==> src/rtl/updown_mod_counter.sv <==
// updown_mod_counter: parametrised up/down modulo counter.
//   Optional prescaler, synchronous load with clamp to MODULUS-1, wrap or
//   saturate at the limits, and a one-cycle terminal-count strobe.
//   Build option: define COUNTER_INPUT_SYNC_EN to pass T, U and L through
//   2-flop synchronizers, so they can be driven straight from buttons or
//   switches. This adds 2 cycles of latency on those three inputs.
// Ports:
//   C    - clock, rising edge
//   R    - synchronous reset, active-high
//   T    - count enable
//   U    - direction (1 = up, 0 = down)
//   L    - synchronous load strobe
//   D    - load value [WIDTH-1:0]
//   Q    - count value, registered
//   TC   - terminal-count strobe, registered
//   LedQ - registered copy of !Q[WIDTH-1], drives the active-low board LED
module updown_mod_counter #(
    parameter int unsigned     WIDTH    = 24,
    parameter longint unsigned MODULUS  = 64'd1 << WIDTH,
    parameter int unsigned     PRESCALE = 1,
    parameter int unsigned     SATURATE = 0
) (
    input  logic             C,
    input  logic             R,
    input  logic             T,
    input  logic             U,
    input  logic             L,
    input  logic [WIDTH-1:0] D,
    output logic [WIDTH-1:0] Q,
    output logic             TC,
    output logic             LedQ
);

    localparam int unsigned PW = (PRESCALE > 1) ? $clog2(PRESCALE) : 1;
    localparam logic [PW-1:0] P_LAST = PW'(PRESCALE - 1);
    // Limit kept one bit wider so MODULUS = 2**WIDTH compares exactly
    localparam logic [WIDTH:0] LIMIT_X = (WIDTH+1)'(MODULUS - 64'd1);

    logic tEff, uEff, lEff;

`ifdef COUNTER_INPUT_SYNC_EN
    // Two-flop synchronizers for the asynchronous control inputs
    logic [1:0] tSync, uSync, lSync;

    always_ff @(posedge C) begin
        if (R) begin
            tSync <= '0;
            uSync <= '0;
            lSync <= '0;
        end else begin
            tSync <= {tSync[0], T};
            uSync <= {uSync[0], U};
            lSync <= {lSync[0], L};
        end
    end

    assign tEff = tSync[1];
    assign uEff = uSync[1];
    assign lEff = lSync[1];
`else
    assign tEff = T;
    assign uEff = U;
    assign lEff = L;
`endif

    logic [PW-1:0]    pReg, pNext;
    logic [WIDTH-1:0] qNext;
    logic             tcNext;
    logic [WIDTH:0]   qExt, dExt;
    logic             stepC;

    assign qExt  = {1'b0, Q};
    assign dExt  = {1'b0, D};
    assign stepC = tEff && (pReg == P_LAST);

    // Next-state: load beats step beats prescale/hold
    always_comb begin
        pNext  = pReg;
        qNext  = Q;
        tcNext = 1'b0;
        if (lEff) begin
            pNext = '0;
            qNext = (dExt > LIMIT_X) ? WIDTH'(LIMIT_X) : D;
        end else if (stepC) begin
            pNext = '0;
            if (uEff) begin
                if (qExt == LIMIT_X) begin
                    tcNext = 1'b1;
                    qNext  = (SATURATE != 0) ? Q : '0;
                end else begin
                    qNext = WIDTH'(qExt + 1'b1);
                end
            end else begin
                if (qExt == '0) begin
                    tcNext = 1'b1;
                    qNext  = (SATURATE != 0) ? Q : WIDTH'(LIMIT_X);
                end else begin
                    qNext = WIDTH'(qExt - 1'b1);
                end
            end
        end else if (tEff) begin
            pNext = pReg + 1'b1;
        end
    end

    // State and registered outputs
    always_ff @(posedge C) begin
        if (R) begin
            pReg <= '0;
            Q    <= '0;
            TC   <= 1'b0;
            LedQ <= 1'b1;
        end else begin
            pReg <= pNext;
            Q    <= qNext;
            TC   <= tcNext;
            LedQ <= ~qNext[WIDTH-1];
        end
    end

endmodule

==> config.mk <==
export PLATFORM = ihp-sg13g2
export DESIGN_NAME = updown_mod_counter
export DESIGN_NICKNAME = d
export VERILOG_FILES = /design/src/rtl/updown_mod_counter.sv
export SDC_FILE = /design/constraint.sdc
export NUM_CORES = 1
export LEC_CHECK = 0
export BUFFER_PORTS_ARGS = -buffer_cell sg13g2_buf_2
export CAP_MARGIN = 20
export CORE_ASPECT_RATIO = 0.6
export CORE_UTILIZATION = 50
export DETAILED_ROUTE_END_ITERATION = 7
export PLACE_DENSITY_LB_ADDON = 0.12
export RECOVER_POWER = 100
export SLEW_MARGIN = 0
export SYNTH_ARGS = -nofsm -noshare
export SYNTH_HDL_FRONTEND = slang
export SYNTH_SLANG_ARGS = --single-unit
==> constraint.sdc <==
create_clock -name C -period 1.9 [get_ports C]
set_input_delay 0.475 -clock C [delete_from_list [all_inputs] [get_ports C]]
set_output_delay 0.475 -clock C [all_outputs]
set_load 0.01 [all_outputs]
# --- Word level (Yosys, flattened, before mapping) ---
# Cells that the tools add are included.
totals:
  reg_bits: 27
classes:
  addsub: 3
  magnitude_cmp: 1
  eq_ne: 1
  n_mux: 9
  n_bitwise: 3
  reduce_logical: 5
ops:
  columns: ["operator", "count"]
  rows:
  - ["$mux 24", 6]
  - ["$logic_not 25->1", 1]
  - ["$add 24x1->24 const B", 1]
  - ["$eq 24x24->1 const B", 1]
  - ["$gt 24x24->1 const B", 1]
  - ["$sub 24x1->24 const B", 1]
  - ["$reduce_or 3->1", 2]
  - ["$mux 1", 3]
  - ["$not 1->1", 3]
  - ["$reduce_bool 2->1", 1]
  - ["$add 1x1->1 const B", 1]
  - ["$logic_and 1x1->1", 1]

# --- Longest topological paths before layout ---
# Gate-level depths: netlist of run 1.
logic_depth:
  depth_word: 6
  mapped_depth: 6
  depth_no_buf: 5

# --- Least setup slack after synthesis of run 1 ---
# Ideal clock, no wire load.
synth_timing:
  path_kind: "input to register"
  startpoint: "in U"
  endpoint: "reg LedQ"
  arrival_time_ns: 1.424
  setup_slack_ns: 0.359
  stages: 6
  n_path_buf: 1
  cell_sequence: "buf_4 -> nor4_2 -> nand4_1 -> nor4_2 -> a221oi_1 -> and3_1"
synth_between:
  elab_chain_cells: 4
synth_lines:
  columns: ["element", "line", "text"]
  rows:
  - ["from (decl)", "26", "input logic U,"]
  - ["$mux 24", "86", "if (uEff) begin"]
  - ["$mux 24", "84", "end else if (stepC) begin"]
  - ["$mux 24", "81", "if (lEff) begin"]
  - ["$not 1->1", "117", "LedQ <= ~qNext[WIDTH-1];"]
  - ["to (signal assigned)", "117", null]
  - ["to (decl)", "31", "output logic LedQ"]
# No other way between the ends. The select of a mux whose other input is x is not followed.
# A chain may end at the register's enable or synchronous reset.

# --- Worst setup path after layout of run 1 ---
# Same ends and word-level chain as after synthesis.

==> out/metrics.yaml, run 1 <==
clocking:
  cts_resized: 0
  clk_pin_slew_ns: 0.04
  hold_buffers: 0
  clkLatencyLatePin_ns: 0.20
  tritoncts: "built"
  cts_root_buf: "buf_4"
  max-clock-path-buffers: 2
  postCtsSetupRepairBufs: 0
  cts_buffers: 5
  htree_levels: 2
  cts.sinks: 27
timing:
  drv_fanout: 0
  rsz0062_at_grt: "no"
  max_freq_mhz: 618
  finalMaxSlewViolations: 0
  fin_skew_ns: 0.00600
  period_share_pct: 85.2
  worst_pin_slew_ns: 0.402
  relSlewSlack_pct: 84.0
  hold_viol: 0
  tns_ns: 0
  finalSetupViolations: 0
  period_needed_ns: 1.62
layout:
  regArea_sq_um: 1320
  layout_commonest_cell: "buf_1"
  nets: 397
  n_fill_cell: 423
  final_area_sq_um: 4490
  final_cell_mix: "52 x buf_1, 34 x nand3_1, 29 x nand2_1"
  multi_input_area_sq_um: 2240
  n_antenna_cell: 0
  drive_gt1_share_pct: 9.81
  area_growth_pct: 19.9
detailed_routing:
  drcViolationCount: 0
  postRouteAntennaNets: 0
  first_pass_iters: 4
  vias: 2249
  drt_iter0_drc: 171
  wirelength_mm: 8.78
  drt-vias-per-instance: 6.13
  wl_per_cell_microns: 23.9
pwr:
  pwr-share-seq_pct: 66.4
  ir_drop_v: 0.00281
  power_frac_comb_pct: 16.1
  p_sw_share_pct: 21.8
  power_switching_mw: 0.277
  internal-power_mw: 0.994
  p_leak_nw: 178
  power_density_nw_per_um2: 283
  p_clk_share_pct: 17.5
die:
  ios: 55
  die_h_microns: 102
  die_x_microns: 147
  num_tap_cells: 0
  initial_utilization_pct: 52.4
  coreArea_sq_um: 7160
  dieArea_sq_um: 15000
  row_count: 17
yosys:
  post_synth_instance_area_sq_um: 3750
  ys_seq_elements: 27
  synth_cells: 270
  ys_warn_count: 1
  ys_seq_area_share_pct: 35.3
  synth.distinct_cells: 32
  syn_avg_cell_area_sq_um: 13.9
setup_path:
  critPathKind: "primary input to flip-flop"
  start_kind: "primary input"
  crit_arrival_ns: 1.70
  worstPathCellList: "buf_1 > nand4_1 > nor3_1 > nand4_1 > nand2b_1 > and3_1"
  crit_fanout: 6
  critPathSlowestCell: "nor3_1"
  crit_required_ns: 1.98
  path_buf_inv: 1
  end_kind: "flip-flop"
  critPathTopFamily: "simple AND/OR/NAND/NOR gates"
  max_stage_delay_ns: 0.39
  timing.critical_path.mode_cell: "nand4_1"
placement:
  placed_area_sq_um: 4490
  portBuffers: 54
  dp_hpwl_mm: 7.12
  gp_congestion: 0.483
global_routing:
  grt_max_degree: 9
  grt-ovfl-total: 0
  grtUsageTotal_pct: 8.25
  antenna_found_initial: 0
  grt_pass1_vias: 2304
  grt_pass1_wl_mm: 14.4
job:
  max_cap_viol_count: 0
hold_path:
  hold_class: "flip-flop to flip-flop"
outcome:
  status: "completed"
## state kept, by name, summed over array words and instances, names as in the netlist
signal,cells
LedQ,1
Q,24
TC,1
pReg,1
## layout make-up
| type | instances | share of cell area, % |
|---|---|---|
| multi-input cells | 221 | 49.8 |
| inverters | 7 | 0.848 |
| flip-flops and latches | 27 | 29.4 |
| repair buffers | 79 | 13.8 |
| tie cells | 27 | 4.36 |
| clock inverters | 1 | 0.121 |
| clock buffers | 5 | 1.61 |
## cell families (layout without fill, tap and decap cells)
logic type,count (synthesis),in the layout,synth area share (%)
compound gates,41,41,10.8
xor+xnor,10,10,3.87
buf+inv,21,92,4.36
flops,27,27,35.3
mux,6,6,2.90
other cells,1,27,0.194
simple gates,164,164,42.5
## power groups by stage
stage	logic, mW	registers [mW]	clock network, mW
after floorplan	0.125	0.854	0
after global placement	0.208	0.854	0
after detailed placement	0.211	0.856	0
after CTS	0.212	0.845	0.229
after global routing	0.230	0.849	0.247
final	0.204	0.844	0.222
## worst min-delay path: stages (launching register included)
cell	delay, ns
dfrbpq_1	0.19
inv_1	0.03
nor3_1	0.03
## per-layer routing
layer,wire length (microns),vias up,track usage (%)
Metal5,4,-,0
Metal2,4230,1008,19.6
Metal4,348,2,0.154
Metal1,-,1175,-
Metal3,4200,64,13.9
## Yosys cell counts
library cell	n	share of area (%)
nor3_1	14	3.4
buf_1	12	2.3
a221oi_1	3	1.2
xor2_1	1	0.39
a21oi_1	15	3.6
or2_1	6	1.5
tiehi	1	0.19
or3_1	8	2.7
nand4_1	8	2.3
and3_1	4	1.4
and2_1	6	1.5
or4_1	4	1.5
nor4_1	10	2.9
nand2b_1	4	0.97
o21ai_1	14	3.4
a21o_1	1	0.34
inv_1	7	1.0
buf_4	1	0.39
a22oi_1	8	2.3
dfrbpq_1	27	35
nor3_2	1	0.44
nor4_2	4	2.3
nor2_1	19	3.7
nand3b_1	4	1.4
nand2_1	29	5.6
mux2_1	6	2.9
buf_8	1	0.63
or2_2	1	0.29
nand3_1	34	8.2
xnor2_1	9	3.5
and4_1	4	1.5
nor2b_1	4	0.97
## final timing paths
check                    startpoint                 to  slack, ns  depth (start not counted)
setup / recovery                  U    LedQ$_SDFF_PP1_       0.28                          6
hold / removal    pReg$_SDFFE_PP0P_  pReg$_SDFFE_PP0P_       0.29                          2
setup reg to reg  Q[1]$_SDFFE_PP0P_    LedQ$_SDFF_PP1_       0.37                          5
hold reg to reg   pReg$_SDFFE_PP0P_  pReg$_SDFFE_PP0P_       0.29                          2
## stage by stage
stage / utilization (%) / setup slack [ns] / cells / power [mW] / hold slack [ns]
after CTS: 63.8 / 0.404 / 367 / 1.29 / 0.289
after floorplan: - / 0.359 / 296 / 0.979 / 0.260
final: 62.8 / 0.282 / 367 / 1.27 / 0.291
after global routing: 62.8 / 0.190 / 367 / 1.33 / 0.315
after detailed placement: 62.7 / 0.203 / 361 / 1.07 / 0.278
after global placement: 62.7 / 0.231 / 361 / 1.06 / 0.274
No activity file was read; power rests on OpenSTA's default activity.
==> run 2: changes to the inputs <==
--- a/config.mk
+++ b/config.mk
@@ -8,10 +8,11 @@
 export BUFFER_PORTS_ARGS = -buffer_cell sg13g2_buf_2
 export CAP_MARGIN = 20
 export CORE_ASPECT_RATIO = 0.6
-export CORE_UTILIZATION = 50
+export CORE_UTILIZATION = 55
 export DETAILED_ROUTE_END_ITERATION = 7
 export PLACE_DENSITY_LB_ADDON = 0.12
 export RECOVER_POWER = 100
+export REMOVE_ABC_BUFFERS = 1
 export SLEW_MARGIN = 0
 export SYNTH_ARGS = -nofsm -noshare
 export SYNTH_HDL_FRONTEND = slang
==> out/metrics.yaml, run 2 (synthesis results as in run 1) <==
timing:
  relSlewSlack_pct: 86.2
  hold_viol: 0
  period_share_pct: 81.6
  finalMaxSlewViolations: 0
  max_freq_mhz: 645
  setup_ws_ns: 0.350
  tns_ns: 0
  drv_fanout: 0
  rsz0062_at_grt: "no"
  fin_skew_ns: 0.0108
  finalSetupViolations: 0
  worst_pin_slew_ns: 0.346
  period_needed_ns: 1.55
layout:
  largest_reg_flops: 24
  nets: 395
  final_area_sq_um: 4480
  fin_cells: 365
  n_fill_cell: 363
  layout_commonest_cell: "buf_1"
  drive_gt1_share_pct: 9.59
  final_core_util_pct: 69.9
  registers.top_by_ff_count: "Q"
  n_antenna_cell: 0
  final_cell_mix: "52 x buf_1, 34 x nand3_1, 29 x nand2_1"
  area_growth_pct: 19.6
detailed_routing:
  postRouteAntennaNets: 0
  vias: 2280
  drcViolationCount: 0
  drt-vias-per-instance: 6.25
  first_pass_iters: 4
  route.metal3.wl_mm: 4.22
  wl_per_cell_microns: 23.7
  drt_iter0_drc: 207
  wl_metal4_microns: 372
  wl_metal2_mm: 4.03
  wirelength_mm: 8.66
pwr:
  ir_drop_v: 0.00301
  power_density_nw_per_um2: 285
  p_leak_nw: 132
setup_path:
  crit_required_ns: 1.99
  end_kind: "flip-flop"
  path_buf_inv: 1
  critPathSlowestCell: "or4_1"
  worstPathCellList: "buf_1 > nand4_1 > or4_1 > nor4_1 > or3_1 > nand3_1"
  critPathKind: "primary input to flip-flop"
  max_stage_delay_ns: 0.31
  critPathTopFamily: "simple AND/OR/NAND/NOR gates"
  start_kind: "primary input"
  ff2ff_setup_slack_ns: 0.40
  crit_arrival_ns: 1.64
  crit_fanout: 7
clocking:
  cts_resized: 0
  postCtsSetupRepairBufs: 0
  clk_pin_slew_ns: 0.06
  hold_buffers: 0
  cts_root_buf: "buf_4"
  max-clock-path-buffers: 2
  cts_buffers: 5
  clkLatencyLatePin_ns: 0.20
  cts.sinks: 27
  htree_levels: 2
  tritoncts: "built"
die:
  row_count: 16
  die_h_microns: 98.9
  initial_utilization_pct: 58.4
  num_tap_cells: 0
  dieArea_sq_um: 14000
  die_x_microns: 142
  ios: 55
  coreArea_sq_um: 6420
global_routing:
  grtUsageTotal_pct: 8.80
  grt_pass1_wl_mm: 14.1
  grt_max_degree: 9
  grt-ovfl-total: 0
  grt_pass1_vias: 2312
  antenna_found_initial: 0
placement:
  dp_hpwl_mm: 7.04
  dp_slack_ns: 0.214
  portBuffers: 54
  gp_congestion: 0.487
  placed_area_sq_um: 4470
  placed_cells: 359
job:
  max_cap_viol_count: 0
hold_path:
  hold_class: "flip-flop to flip-flop"
outcome:
  status: "completed"
run 2: cell types whose count changed in the layout (fill, tap and decap cells not counted):
cell,delta
buf_2,-2
nor3_1,-1
nor3_2,+1
run 2: final timing paths:
check / end / cells after the start / start
min reg2reg: pReg$_SDFFE_PP0P_ / 2 / pReg$_SDFFE_PP0P_
min: pReg$_SDFFE_PP0P_ / 2 / pReg$_SDFFE_PP0P_
max reg2reg: LedQ$_SDFF_PP1_ / 5 / Q[5]$_SDFFE_PP0P_
max: Q[16]$_SDFFE_PP0P_ / 6 / U
run 2: power by group:
part	internal [mW]	switching, mW	total, mW
Clock	0.0992	0.127	0.227
Combinational	0.0867	0.118	0.205
Sequential	0.808	0.0365	0.844
Total	0.993	0.282	1.28
run 2: area by class of cell:
cell class	count	area, sq um	area share (%)
Clock inverter	1	5.44	0.121
Tie cell	27	196	4.37
Inverter	7	38.1	0.850
Timing Repair Buffer	77	604	13.5
Sequential cell	27	1320	29.5
Multi-Input combinational cell	221	2240	50.1
Clock buffer	5	72.6	1.62
run 2: tightest hold or removal path, stage by stage, from the launching register on:
cell and delay, ns:
dfrbpq_1 0.20, inv_1 0.04, nor3_1 0.04
run 2: through the flow:
stage | power (mW) | hold WS, ns
3_5_place_dp | 1.07 | 0.291
3_3_place_gp | 1.06 | 0.278
5_1_grt | 1.33 | 0.333
4_1_cts | 1.29 | 0.305
2_1_floorplan | 0.964 | 0.260
6_report | 1.28 | 0.303
run 2: routing by layer:
layer	up-vias	share of wire (%)	global-route usage (%)
Metal1	1168	-	-
Metal2	1024	47	20.8
Metal3	83	49	15.1
Metal4	5	4.3	0.0345
Metal5	-	0.36	0
==> run 3: changes to the inputs <==
--- a/config.mk
+++ b/config.mk
@@ -5,10 +5,11 @@
 export SDC_FILE = /design/constraint.sdc
 export NUM_CORES = 1
 export LEC_CHECK = 0
+export ABC_AREA = 1
 export BUFFER_PORTS_ARGS = -buffer_cell sg13g2_buf_2
 export CAP_MARGIN = 20
 export CORE_ASPECT_RATIO = 0.6
-export CORE_UTILIZATION = 55
+export CORE_UTILIZATION = 49
 export DETAILED_ROUTE_END_ITERATION = 7
 export PLACE_DENSITY_LB_ADDON = 0.12
 export RECOVER_POWER = 100
==> constraint.sdc (replaced) <==
create_clock -name C -period 1.4 [get_ports C]
set_input_delay 0.35 -clock C [delete_from_list [all_inputs] [get_ports C]]
set_output_delay 0.35 -clock C [all_outputs]
set_load 0.01 [all_outputs]
==> out/metrics.yaml, run 3 <==
detailed_routing:
  wirelength_mm: 9.51
  wl_metal4_microns: 346
  vias: 2429
  drt-vias-per-instance: 5.72
  wl_per_cell_microns: 22.4
  drt_iter0_drc: 122
  postRouteAntennaNets: 0
  drcViolationCount: 0
  wl_metal2_mm: 4.52
  first_pass_iters: 4
  route.metal3.wl_mm: 4.64
global_routing:
  grt_pass1_wl_mm: 15.0
  grtUsageTotal_pct: 8.68
  grt_pass1_vias: 2501
  grt-busiest-layer: "Metal2"
  grt_max_degree: 9
  grt_use_metal4_pct: 0
  metal3_usage_pct: 15.5
  metal2_usage_pct: 19.6
  antenna_found_initial: 0
  grt-ovfl-total: 0
timing:
  hold_viol: 0
  setup_ws_ns: -0.0952
  drv_fanout: 0
  worst_pin_slew_ns: 0.241
  rsz0062_at_grt: "yes"
  period_needed_ns: 1.50
  finalMaxSlewViolations: 0
  max_freq_mhz: 669
  relSlewSlack_pct: 90.4
  period_share_pct: 107
  hold_slack_ns: 0.269
  fin_skew_ns: 0.00405
  finalSetupViolations: 9
yosys:
  synth_cells: 282
  ys_seq_elements: 27
  yosys.area_share.simple_pct: 27.5
  synth-compound-area-share_pct: 24.2
  ys_warn_count: 1
  synthTopCellsByCount: "48 x a21oi_1, 42 x nand2_1, 29 x inv_1"
  post_synth_instance_area_sq_um: 3550
  synth_most_common_cell: "a21oi_1"
  synthTopCellsByArea: "dfrbpq_1 37%, a21oi_1 12%, nand2_1 8.6%"
  synth_xor_area_share_pct: 3.68
  synth_comb_area_leader: "simple AND/OR/NAND/NOR gates"
  synthMuxAreaShare_pct: 0
  syn_avg_cell_area_sq_um: 12.6
  yosysTopAreaCellShare_pct: 37.2
  synth_top_area_cell: "dfrbpq_1"
  ys_seq_area_share_pct: 37.2
  synth.distinct_cells: 24
  synth_top_flop_cell: "dfrbpq_1"
setup_path:
  crit_arrival_ns: 1.58
  crit_fanout: 3
  critPathCapture: "Q[23]$_SDFF_PP0_"
  start_kind: "flip-flop"
  critPathKind: "flip-flop to flip-flop"
  r2r-start: "Q[4]$_SDFFE_PP0P_"
  end_kind: "flip-flop"
  worstSetupStartpoint: "Q[4]$_SDFFE_PP0P_"
  reg2regPathDepth: 13
  rr_endpoint: "Q[23]$_SDFF_PP0_"
  crit_required_ns: 1.49
  ff2ff_setup_slack_ns: -0.1
die:
  initial_utilization_pct: 50.5
  dieArea_sq_um: 14600
  ios: 55
  die_h_microns: 101
  num_tap_cells: 0
  die_x_microns: 145
  coreArea_sq_um: 7030
  row_count: 17
placement:
  gp_congestion: 0.496
  dp_hpwl_mm: 7.42
  portBuffers: 54
  placed_cells: 404
  dp_slack_ns: -0.0986
hold_path:
  hold_class: "primary input to flip-flop"
  worstHoldPathCells: 2
clocking:
  clkLatencyLatePin_ns: 0.20
  cts_root_buf: "buf_4"
  htree_levels: 2
  tritoncts: "built"
  max-clock-path-buffers: 2
  hold_buffers: 0
  clk_pin_slew_ns: 0.05
  cts.sinks: 27
  cts_buffers: 5
outcome:
  violations: "setup timing"
  status: "finished with violations"
layout:
  registers.top_by_ff_count: "Q"
  drive_gt1_share_pct: 25.6
  n_antenna_cell: 0
  final_cell_mix: "65 x buf_1, 56 x buf_2, 38 x a21oi_1"
  fin_cells: 425
  nets: 455
  layout_commonest_cell: "buf_1"
  largest_reg_flops: 24
  area_growth_pct: 37.1
pwr:
  p_clk_share_pct: 17.4
  power_frac_comb_pct: 20.1
  power_density_nw_per_um2: 370
  pwr-share-seq_pct: 62.5
  internal-power_mw: 1.38
  ir_drop_v: 0.00709
  power_mw: 1.80
  power_switching_mw: 0.422
  p_leak_nw: 155
  p_sw_share_pct: 23.4
job:
  max_cap_viol_count: 0
run 3: changes by cell type in the layout (fill, tap and decap cells not counted), sizes merged, moves of 14 or more:
cell,delta
nand2,+15
inv,+23
a22oi,+14
a21oi,+33
nand3,-16
buf,+46
run 3: timing repair:
| action | in CTS | in global routing |
|---|---|---|
| setup endpoints to repair | 10 | 15 |
| resized for setup | 16 | 23 |
| pin swaps | 16 | 22 |
| setup buffers | 11 | 10 |
run 3: worst min-delay path by stage:
stage,to,slack (ns),start
finish,pReg$_SDFFE_PP0P_,0.27,T
global route,pReg$_SDFFE_PP0P_,0.26,T
CTS,pReg$_SDFFE_PP0P_,0.27,T
detailed placement,pReg$_SDFFE_PP0P_,0.27,pReg$_SDFFE_PP0P_
global placement,pReg$_SDFFE_PP0P_,0.26,pReg$_SDFFE_PP0P_
floorplan,pReg$_SDFFE_PP0P_,0.25,pReg$_SDFFE_PP0P_
run 3: final cells by class:
type,instances,area (sq um)
Fill cell,394,2160
Multi-Input combinational cell,212,2090
Sequential cell,27,1340
Timing Repair Buffer,123,1010
Tie cell,27,196
Inverter,30,167
Clock buffer,5,72.6
Clock inverter,1,5.44
run 3: power by group through the flow:
stage / registers [mW] / clock network [mW] / logic, mW
after floorplan: 1.15 / 0 / 0.155
after detailed placement: 1.14 / 0 / 0.334
after global routing: 1.13 / 0.341 / 0.404
final: 1.13 / 0.313 / 0.362
after global placement: 1.13 / 0 / 0.326
after CTS: 1.13 / 0.317 / 0.345
run 3: kinds of logic (layout without fill, tap and decap cells):
logic type	after synthesis	count (layout)
simple gates	113	113
flops	27	27
other cells	1	27
compound gates	90	90
buf+inv	42	159
xor+xnor	9	9
run 3: stage by stage:
stage	cell area, sq um	TNS, ns	utilization (%)
finish	4870	-0.413	69.3
global route	4870	-1.73	69.3
CTS	4770	-0.128	67.8
detailed placement	4560	-0.377	64.9
global placement	4560	0	64.9
floorplan	3650	-0.0987	-
run 3: metal layers:
layer   share of wire, %  vias up
Metal1                 -     1252
Metal2                48     1091
Metal3                49       86
Metal4               3.6        0
Metal5                 0        -
run 3: worst max-delay path: stages (launching register included):
cell,delay [ns]
dfrbpq_2,0.21
nand2_2,0.06
nor2b_2,0.07
nand3_1,0.15
nor3_2,0.13
buf_1,0.11
nand4_1,0.15
nor3_2,0.18
nand3_1,0.10
nand2_1,0.05
nor2b_1,0.04
nand2_2,0.05
nand2_1,0.05
nand2b_1,0.04
